File: src/rtl/led_pattern_pkg.sv
// led_pattern_pkg: shared widths, FSM state type and centre-expanding bar patterns.
package led_pattern_pkg;
    localparam int LED_W = 16;
    localparam int MAX_LEVEL = 8;
    localparam int LVL_W = 4;
    typedef enum logic {HUNT, LOCKED} state_t;
    localparam logic [LED_W-1:0] P0 = 16'h0000;
    localparam logic [LED_W-1:0] P1 = 16'h0180;
    localparam logic [LED_W-1:0] P2 = 16'h03C0;
    localparam logic [LED_W-1:0] P3 = 16'h07E0;
    localparam logic [LED_W-1:0] P4 = 16'h0FF0;
    localparam logic [LED_W-1:0] P5 = 16'h1FF8;
    localparam logic [LED_W-1:0] P6 = 16'h3FFC;
    localparam logic [LED_W-1:0] P7 = 16'h7FFE;
    localparam logic [LED_W-1:0] P8 = 16'hFFFF;
    localparam logic [LED_W-1:0] PAT [MAX_LEVEL+1] = '{P0, P1, P2, P3, P4, P5, P6, P7, P8};
endpackage

File: src/rtl/led_bar_decode.sv
// led_bar_decode: combinational match of led against the legal bar patterns.
module led_bar_decode
    import led_pattern_pkg::*;
(
    input  logic [LED_W-1:0] led,
    output logic             legal,
    output logic [LVL_W-1:0] lvl
);
    always_comb begin
        legal = 1'b0;
        lvl = '0;
        for (int k = 0; k <= MAX_LEVEL; k++) begin
            if (led == PAT[k]) begin
                legal = 1'b1;
                lvl = LVL_W'(k);
            end
        end
    end
endmodule

File: config.mk
export PLATFORM = asap7
export DESIGN_NAME = led_bar_decode
export DESIGN_NICKNAME = d
export VERILOG_FILES = /design/src/rtl/led_pattern_pkg.sv /design/src/rtl/led_bar_decode.sv
export SDC_FILE = /design/constraint.sdc
export NUM_CORES = 1
export LEC_CHECK = 0
export ABC_AREA = 1
export ABC_CLOCK_PERIOD_IN_PS = 150
export BUFFER_PORTS_ARGS = -buffer_cell BUFx4_ASAP7_75t_R
export CAP_MARGIN = 20
export CELL_PAD_IN_SITES_DETAIL_PLACEMENT = 1
export CELL_PAD_IN_SITES_GLOBAL_PLACEMENT = 1
export CORE_MARGIN = 0.5
export CORE_UTILIZATION = 34
export CORNER = TC
export DETAILED_ROUTE_END_ITERATION = 7
export PLACE_DENSITY = 0.77
export SLEW_MARGIN = 40
export SYNTH_ARGS = -nofsm -noshare
export SYNTH_HDL_FRONTEND = slang
export SYNTH_SLANG_ARGS = --single-unit
File: constraint.sdc
# times in ps, capacitances in fF
create_clock -name vclk -period 150
set_input_delay 22.5 -clock vclk [all_inputs]
set_output_delay 22.5 -clock vclk [all_outputs]
set_load 5 [all_outputs]
==> flow_summary.toml, run 1 <==
[finish]
nClkBuffers = 0
antenna_cells = 0
nets = 122
synthToLayoutAreaGrowth_pct = 104
drive_gt1_share_pct = 69.2
flops_and_latches = 0
multi_input_area_um2 = 7.35
fill_cells = 143
final_area_um2 = 13.7
layout.area.seq_um2 = 0

[global_routing]
grt_pass1_vias = 779
gr-total-overflow = 0
grt_pass1_wl_um = 359
grt_max_degree = 5
grt.total_usage_pct = 10.0

[route]
vias_per_cell = 5.43
num_vias = 738
wl_per_cell_um = 1.88
m2_length_um = 92
routed_wirelength_um = 255
dr.first_iter.drc_count = 5
ant_nets = 0
drc_errors = 0
m3WireLength_um = 142
dr.pass1.iters = 2
m4_wirelength_um = 11

[yosys]
syn_inst = 67
synth_area_um2 = 6.75
ys_seq_area_share_pct = 0
syn_avg_cell_area_um2 = 0.101
ys_types = 15
ys_warn_count = 1
synth_nets = 83

[worst_setup_path]
slowest_stage = "AND2x4"
critical_path_required_ps = 128
worst_ep_arrival_time_ps = 177
crit_family = "simple AND/OR/NAND/NOR gates"
critPathBufInv = 2
crit_start = "led[6]"
crit_path_end = "lvl[2]"
critPathLaunchType = "primary input"
worst_path_largest_cell_delay_ps = 23
worst_setup_path_end_kind = "output port"
path_cells = "BUFx12f > NAND2x2 > NOR2x2 > NAND2x2 > NOR2x2 > AND2x4 > NOR2x2 > NAND2x2 > BUFx6f"
critical_path_class = "in -> out"
worstSetupPathDepth = 9
path_max_fanout = 3

[sta]
maxSlewHeadroom_pct = 89.8
rsz0062_at_grt = "yes"
setup_tns_ps = -212
min_period_ps = 200
finalSetupViolations = 5
worst_pin_slew_ps = 32.6
slew_violations = 0
postLayoutSetupSlackWorst_ps = -49.5
fin_crit_sh_pct = 133
fmax_mhz = 5010
hold_viol_final = 0

[floorplan]
core-area_um2 = 18.9
fp.dieH_um = 5.46
rows = 16
die_w_um = 5.46
start_util_pct = 35.7
die_area_um2 = 29.8
io_pins = 21

[placement]
portBuffers = 21
pre_cts_ws_ps = -73.3
post_dp_cell_area_um2 = 11.3
gp_congestion = 0.477
dp.final_hpwl_um = 135

[power]
cellPowerDensity_nw_per_um2 = 3760
vdd_drop_max_mv = 0.969
leakage_nw = 15.6

[outcome]
violations = "setup timing"
status = "finished with violations"

[worst_hold_path]
hold_path_class = "in -> out"

[flow_run]
cap_violations = 0

[cts]
hold_buffers = 0
Yosys cell counts (all sizes together):
| library cell | instances | share of area (%) |
|---|---|---|
| AND2 | 3 | 4.8 |
| AND3 | 4 | 5.2 |
| AOI21 | 1 | 1.7 |
| AOI211 | 2 | 5.2 |
| AOI22 | 1 | 2.2 |
| INV | 10 | 6.7 |
| NAND2 | 22 | 35 |
| NAND3 | 1 | 2.4 |
| NOR2 | 19 | 30 |
| NOR3 | 1 | 2.4 |
| OAI21 | 3 | 5.2 |
final cells by class:
class,instances,area share [%]
multi-input combinational,57,53.4
timing repair buffer,37,36.3
tap,32,6.79
inverter,10,3.50
cells in the final DEF (no fill, tap or decap), drive strengths merged:
cell type | netlist | layout
AND2 | 3 | 3
AND3 | 4 | 4
AOI21 | 1 | 1
AOI211 | 2 | 2
AOI22 | 1 | 1
BUF | 0 | 37
INV | 10 | 10
NAND2 | 22 | 22
NAND3 | 1 | 1
NOR2 | 19 | 19
NOR3 | 1 | 1
OAI21 | 3 | 3
power by group:
group          switching [mW]  internal [mW]
Clock                       0              0
Sequential                  0              0
Combinational          0.0232         0.0285
Total                  0.0232         0.0285
tightest hold or removal path: cells and delay by family:
| family | cells | cell delay, ps |
|---|---|---|
| buffers and inverters | 3 | 53 |
| AND/OR/NAND/NOR | 2 | 25 |
routing by layer:
| metal | vias to the layer above | global-route usage [%] | part of all wire [%] |
|---|---|---|---|
| M7 | - | 0 | 0 |
| M1 | 281 | - | - |
| M6 | 0 | 0 | 0 |
| M5 | 0 | 1.69 | 3.5 |
| M2 | 412 | 19.0 | 36 |
| M3 | 33 | 25.4 | 56 |
| M4 | 12 | 1.04 | 4.3 |
cell families after synthesis:
group | Yosys count | share of synthesized area (%)
and+or+nand+nor | 50 | 79.0
buffers and inverters | 10 | 6.70
AOI/OAI and AO/OA | 7 | 14.3
worst min path at each step:
| stage | depth (start not counted) | end | start | slack [ps] |
|---|---|---|---|---|
| 4_1_cts | 5 | lvl[3] | led[0] | 122 |
| 2_1_floorplan | 2 | lvl[3] | led[0] | 83 |
| 5_1_grt | 5 | lvl[3] | led[0] | 129 |
| 3_3_place_gp | 5 | lvl[3] | led[0] | 135 |
| 3_5_place_dp | 5 | lvl[3] | led[0] | 136 |
| 6_report | 5 | lvl[3] | led[0] | 125 |
through the flow:
| stage | total power [mW] | hold slack (ps) | util [%] | std cells |
|---|---|---|---|---|
| after CTS | 0.0484 | 122 | 71.7 | 136 |
| after global placement | 0.0358 | 135 | 60.0 | 134 |
| final | 0.0517 | 125 | 72.8 | 136 |
| after global routing | 0.0533 | 129 | 72.8 | 136 |
| after detailed placement | 0.0364 | 136 | 60.0 | 134 |
| after floorplan | 0.0134 | 83.2 | - | 67 |
repair_timing:
item | CTS | global route
hold endpoints to repair | 0 | 0
pin swaps | 32 | 17
endpoints found under the setup margin | 5 | 5
resized for setup | 55 | 4
setup buffers | 2 | 1
Power figures use the tool's default switching activity.
==> run 2: changes to the inputs <==
- ABC_CLOCK_PERIOD_IN_PS: 150 -> 160
- SKIP_LAST_GASP: not set -> 1
- clock period: 150 -> 160 ps (I/O delays scaled with it)
==> flow_summary.toml, run 2 (synthesis results as in run 1) <==
[outcome]
status = "finished with violations"
violations = "setup timing"

[floorplan]
die_area_um2 = 29.8
io_pins = 21
die_w_um = 5.46
start_util_pct = 35.7
fp.dieH_um = 5.46
rows = 16
core-area_um2 = 18.9

[route]
dr.first_iter.drc_count = 5
drc_errors = 0
m2_length_um = 92
num_vias = 764
wl_per_cell_um = 1.96
vias_per_cell = 5.58
dr.pass1.iters = 2
top_layer = "M5"
ant_nets = 0
routed_wirelength_um = 268
m3WireLength_um = 145
m4_wirelength_um = 19

[placement]
dp.final_hpwl_um = 140
gp_congestion = 0.477
dp_cells = 134
pre_cts_ws_ps = -67.1
portBuffers = 21

[worst_setup_path]
worst_setup_path_end_kind = "output port"
path_max_fanout = 3
critical_path_required_ps = 136
worst_path_largest_cell_delay_ps = 23
slowest_stage = "BUFx3"
critical_path_class = "in -> out"
critPathLaunchType = "primary input"
path_cells = "BUFx6f > NAND2x2 > NOR2x2 > BUFx3 > INVx1 > AOI211x1 > NOR2x1 > NAND2x2 > BUFx6f"
worst_ep_arrival_time_ps = 179

[global_routing]
gr-total-overflow = 0
grt_pass1_wl_um = 332
grt.total_usage_pct = 8.95
grt_pass1_vias = 793
grt_max_degree = 5

[finish]
final_common_cell = "NAND2x2"
most-common-layout-cells = "NAND2x2 (18), BUFx3 (16), BUFx6f (13)"
layout.area.seq_um2 = 0
drive_gt1_share_pct = 72.4
nClkBuffers = 0
synthToLayoutAreaGrowth_pct = 116
flops_and_latches = 0
antenna_cells = 0
nets = 123
instances_no_fill = 137

[power]
switching_share_pct = 41.3
vdd_drop_max_mv = 0.939
cellPowerDensity_nw_per_um2 = 3710
p_total_mw = 0.0542
p_sw_mw = 0.0224
p_int_mw = 0.0318
p_seq_share_pct = 0
p_comb_share_pct = 100.0
power_frac_clock_pct = 0
leakage_nw = 17.0

[flow_run]
cap_violations = 0

[sta]
fmax_mhz = 4920
min_period_ps = 203
postLayoutSetupSlackWorst_ps = -43.3
slew_violations = 0
hold_ws_ps = 124
maxSlewHeadroom_pct = 90.0
worst_pin_slew_ps = 31.9
hold_viol_final = 0
rsz0062_at_grt = "yes"
fin_crit_sh_pct = 127
finalSetupViolations = 5

[cts]
hold_buffers = 0

[worst_hold_path]
hold_path_class = "in -> out"
[run 2: final timing paths]
path | startpoint | end | slack [ps] | cells after the start
worst max-delay path | led[2] | legal | -43 | 9
worst min-delay path | led[0] | lvl[3] | 124 | 5
[run 2: power by group through the flow]
| stage | combinational [mW] | sequential, mW | clock [mW] |
|---|---|---|---|
| 4_1_cts | 0.0444 | 0 | 0 |
| 3_3_place_gp | 0.0335 | 0 | 0 |
| 6_report | 0.0542 | 0 | 0 |
| 5_1_grt | 0.0555 | 0 | 0 |
| 2_1_floorplan | 0.0126 | 0 | 0 |
| 3_5_place_dp | 0.0342 | 0 | 0 |
[run 2: metal layers]
metal	vias up	track usage, %
M1	283	-
M2	416	16.8
M3	53	22.3
M4	12	1.34
M5	0	1.85
M6	0	0
M7	-	0
[run 2: layout make-up]
type	instances	area, um^2
Fill cell	141	4.29
Multi-Input combinational cell	57	7.54
Tap cell	32	0.933
Timing Repair Buffer	38	5.66
Inverter	10	0.481
[run 2: repair_timing]
action	CTS	global route
setup buffers	2	1
pin swaps	34	22
cloned	0	0
endpoints found under the setup margin	5	5
gates resized for setup	52	18
[run 2: through the flow]
stage	setup TNS [ps]	area (um^2)	util [%]
2_1_floorplan	-37.1	7.04	-
3_3_place_gp	-289	11.3	60.0
3_5_place_dp	-303	11.3	60.0
4_1_cts	-164	13.4	70.9
5_1_grt	-201	14.6	77.3
6_report	-177	14.6	77.3
[run 2: critical path, delay by kind of cell]
kind	cells	cell delay [ps]
AOI/OAI and AO/OA	1	19
buffers and inverters	4	68
and+or+nand+nor	4	65
==> run 3: changes to the inputs <==
- CORE_ASPECT_RATIO: not set -> 1.1
- TNS_END_PERCENT: not set -> 100
==> flow_summary.toml, run 3 <==
[outcome]
status = "aborted with a tool error"
stop_stage = "global routing"
firstError = "[ERROR DPL-0033] detailed placement checks failed during check placement."

[yosys]
ys_seq_area_share_pct = 0
synth.most_common_cell = "NAND2x1"
synth_area_um2 = 6.75
ys_types = 15
syn_inst = 67
syn_avg_cell_area_um2 = 0.101
ys_warn_count = 1
synth.area.top_cells = "NAND2x1 (19%), NOR2x1 (17%), NAND2x2 (15%), NOR2x2 (13%), INVx1 (5.8%)"
synth_common_cells = "NAND2x1 (15), NOR2x1 (13), INVx1 (9)"
yosys.area.top_type = "NAND2x1"
synth_nets = 83
synth_top_area_share_pct = 19.4

[placement]
dp_cells = 136
portBuffers = 21
dp.final_hpwl_um = 127
pre_cts_ws_ps = -64.7
gp_congestion = 0.501

[floorplan]
die_w_um = 5.25
io_pins = 21
fp.dieH_um = 5.67
rows = 17
start_util_pct = 35.4

[cts]
hold_buffers = 0

[global_routing]
grt_max_degree = 5

[sta]
worstEndpointType = "top-level output"
crit_endpoint = "lvl[1]"
==> run 3: cell counts after synthesis <==
Identical to the previous run, type by type.
==> run 3: per-stage QoR <==
step / utilization [%] / hold WS (ps) / cell area [um^2]
after global placement: 59.7 / 124 / 11.4
after floorplan: - / 86.2 / 7.04
after CTS: 71.1 / 108 / 13.6
after detailed placement: 59.7 / 124 / 11.4
==> run 3: cell families after synthesis <==
family / Yosys count / synth area share, %
buffers and inverters: 10 / 6.70
and+or+nand+nor: 50 / 79.0
AOI/OAI and AO/OA: 7 / 14.3
==> run 3: timing repair <==
| action | in CTS |
|---|---|
| resized for setup | 51 |
| endpoints found under the setup margin | 5 |
| pin swaps | 32 |
| setup buffers | 5 |
==> run 4: changes to the inputs <==
- ABC_CLOCK_PERIOD_IN_PS: 160 -> 210
- CELL_PAD_IN_SITES_DETAIL_PLACEMENT: 1 -> not set
- CELL_PAD_IN_SITES_GLOBAL_PLACEMENT: 1 -> not set
- CORE_AREA: not set -> 0.5 0.5 8.6 8.8
- CORE_ASPECT_RATIO: 1.1 -> not set
- CORE_MARGIN: 0.5 -> not set
- CORE_UTILIZATION: 34 -> not set
- DIE_AREA: not set -> 0 0 9.1 9.3
- PLACE_DENSITY: 0.77 -> not set
- PLACE_DENSITY_LB_ADDON: not set -> 0.15
- clock period: 160 -> 210 ps (I/O delays scaled with it)
==> flow_summary.toml, run 4 (synthesis results as in run 1) <==
[outcome]
status = "finished with violations"
violations = "setup timing"

[sta]
hold_viol_final = 0
fin_crit_sh_pct = 101
setup_tns_ps = -3.78
rsz0062_at_grt = "yes"
postLayoutSetupSlackWorst_ps = -1.87
min_period_ps = 212
slew_violations = 0
worst_pin_slew_ps = 31.1
maxSlewHeadroom_pct = 90.3
fmax_mhz = 4720
hold_ws_ps = 136
finalSetupViolations = 3

[finish]
final_common_cell = "NAND2x2"
final_core_util_pct = 22.6
instances_no_fill = 166
synthToLayoutAreaGrowth_pct = 119
nets = 124
most-common-layout-cells = "NAND2x2 (16), BUFx3 (15), BUFx6f (12)"
layout.area.seq_um2 = 0
drive_gt1_share_pct = 67.9
flops_and_latches = 0
nClkBuffers = 0
final_area_um2 = 14.8
antenna_cells = 0

[flow_run]
cap_violations = 0

[floorplan]
die_w_um = 9.10
fp.dieH_um = 9.30
rows = 30
die_area_um2 = 84.6
start_util_pct = 10.4
io_pins = 21
core-area_um2 = 65.2

[global_routing]
grt_use_m3_pct = 5.73
gr-total-overflow = 0
m2_usage_pct = 5.40
use_m4_pct = 0.353
grt_max_degree = 5
grt.total_usage_pct = 2.46
grt_pass1_wl_um = 280
grt_pass1_vias = 715
grt-busiest-layer = "M3"

[worst_hold_path]
hold_path_class = "in -> out"

[route]
wl_per_cell_um = 0.892
m2_length_um = 56
dr.pass1.iters = 2
m3WireLength_um = 81
m4_wirelength_um = 9
vias_per_cell = 3.73
dr.first_iter.drc_count = 7
ant_nets = 0
routed_wirelength_um = 148
drc_errors = 0
num_vias = 619

[worst_setup_path]
worst_path_largest_cell_delay_ps = 22
worst_setup_path_end_kind = "output port"
crit_path_frequent_cell = "NOR2x2"
critical_path_required_ps = 179
slowest_stage = "NAND2x2"
path_cells = "BUFx12f > NAND2x2 > NOR2x2 > NAND2x2 > NOR2x2 > AND2x4 > NOR2x2 > NAND2x1 > BUFx6f"
critPathLaunchType = "primary input"
crit_family = "simple AND/OR/NAND/NOR gates"
worst_ep_arrival_time_ps = 180
critical_path_class = "in -> out"
critPathBufInv = 2
path_max_fanout = 3

[placement]
dp_cells = 163
pre_cts_ws_ps = -33.1
post_dp_cell_area_um2 = 12.1
gp_congestion = 0.480
dp.final_hpwl_um = 138
portBuffers = 21

[power]
p_total_mw = 0.0366
leakage_nw = 15.7
vdd_drop_max_mv = 0.347
cellPowerDensity_nw_per_um2 = 2480
-- run 4: final cells by class --
class | instances | area [um^2]
fillers | 308 | 50.4
multi-input cells | 57 | 7.35
repair buffers | 39 | 5.19
well taps | 60 | 1.75
inverters | 10 | 0.467
-- run 4: path summary, 6_finish.rpt --
path / startpoint / endpoint / cells after the start
worst max-delay path: led[6] / lvl[2] / 9
worst min-delay path: led[15] / lvl[3] / 5
-- run 4: what timing repair did --
| action | in CTS | in global routing |
|---|---|---|
| setup buffers | 3 | 0 |
| pin swaps | 34 | 17 |
| hold buffers | 0 | 0 |
| gates resized for setup | 57 | 4 |
| setup endpoints to repair | 5 | 5 |
| cloned | 0 | 0 |
-- run 4: report_power, final --
group / leakage, nW / total [mW] / switching, mW / internal (mW)
sequential: 0 / 0 / 0 / 0
clock: 0 / 0 / 0 / 0
combinational: 15.7 / 0.0366 / 0.0155 / 0.0211
total: 15.7 / 0.0366 / 0.0155 / 0.0211
-- run 4: layer usage --
metal / share of wire, % / vias up
M7: 0 / -
M6: 0 / 0
M5: 0.68 / 0
M4: 6.1 / 8
M3: 55 / 23
M2: 38 / 303
M1: - / 285
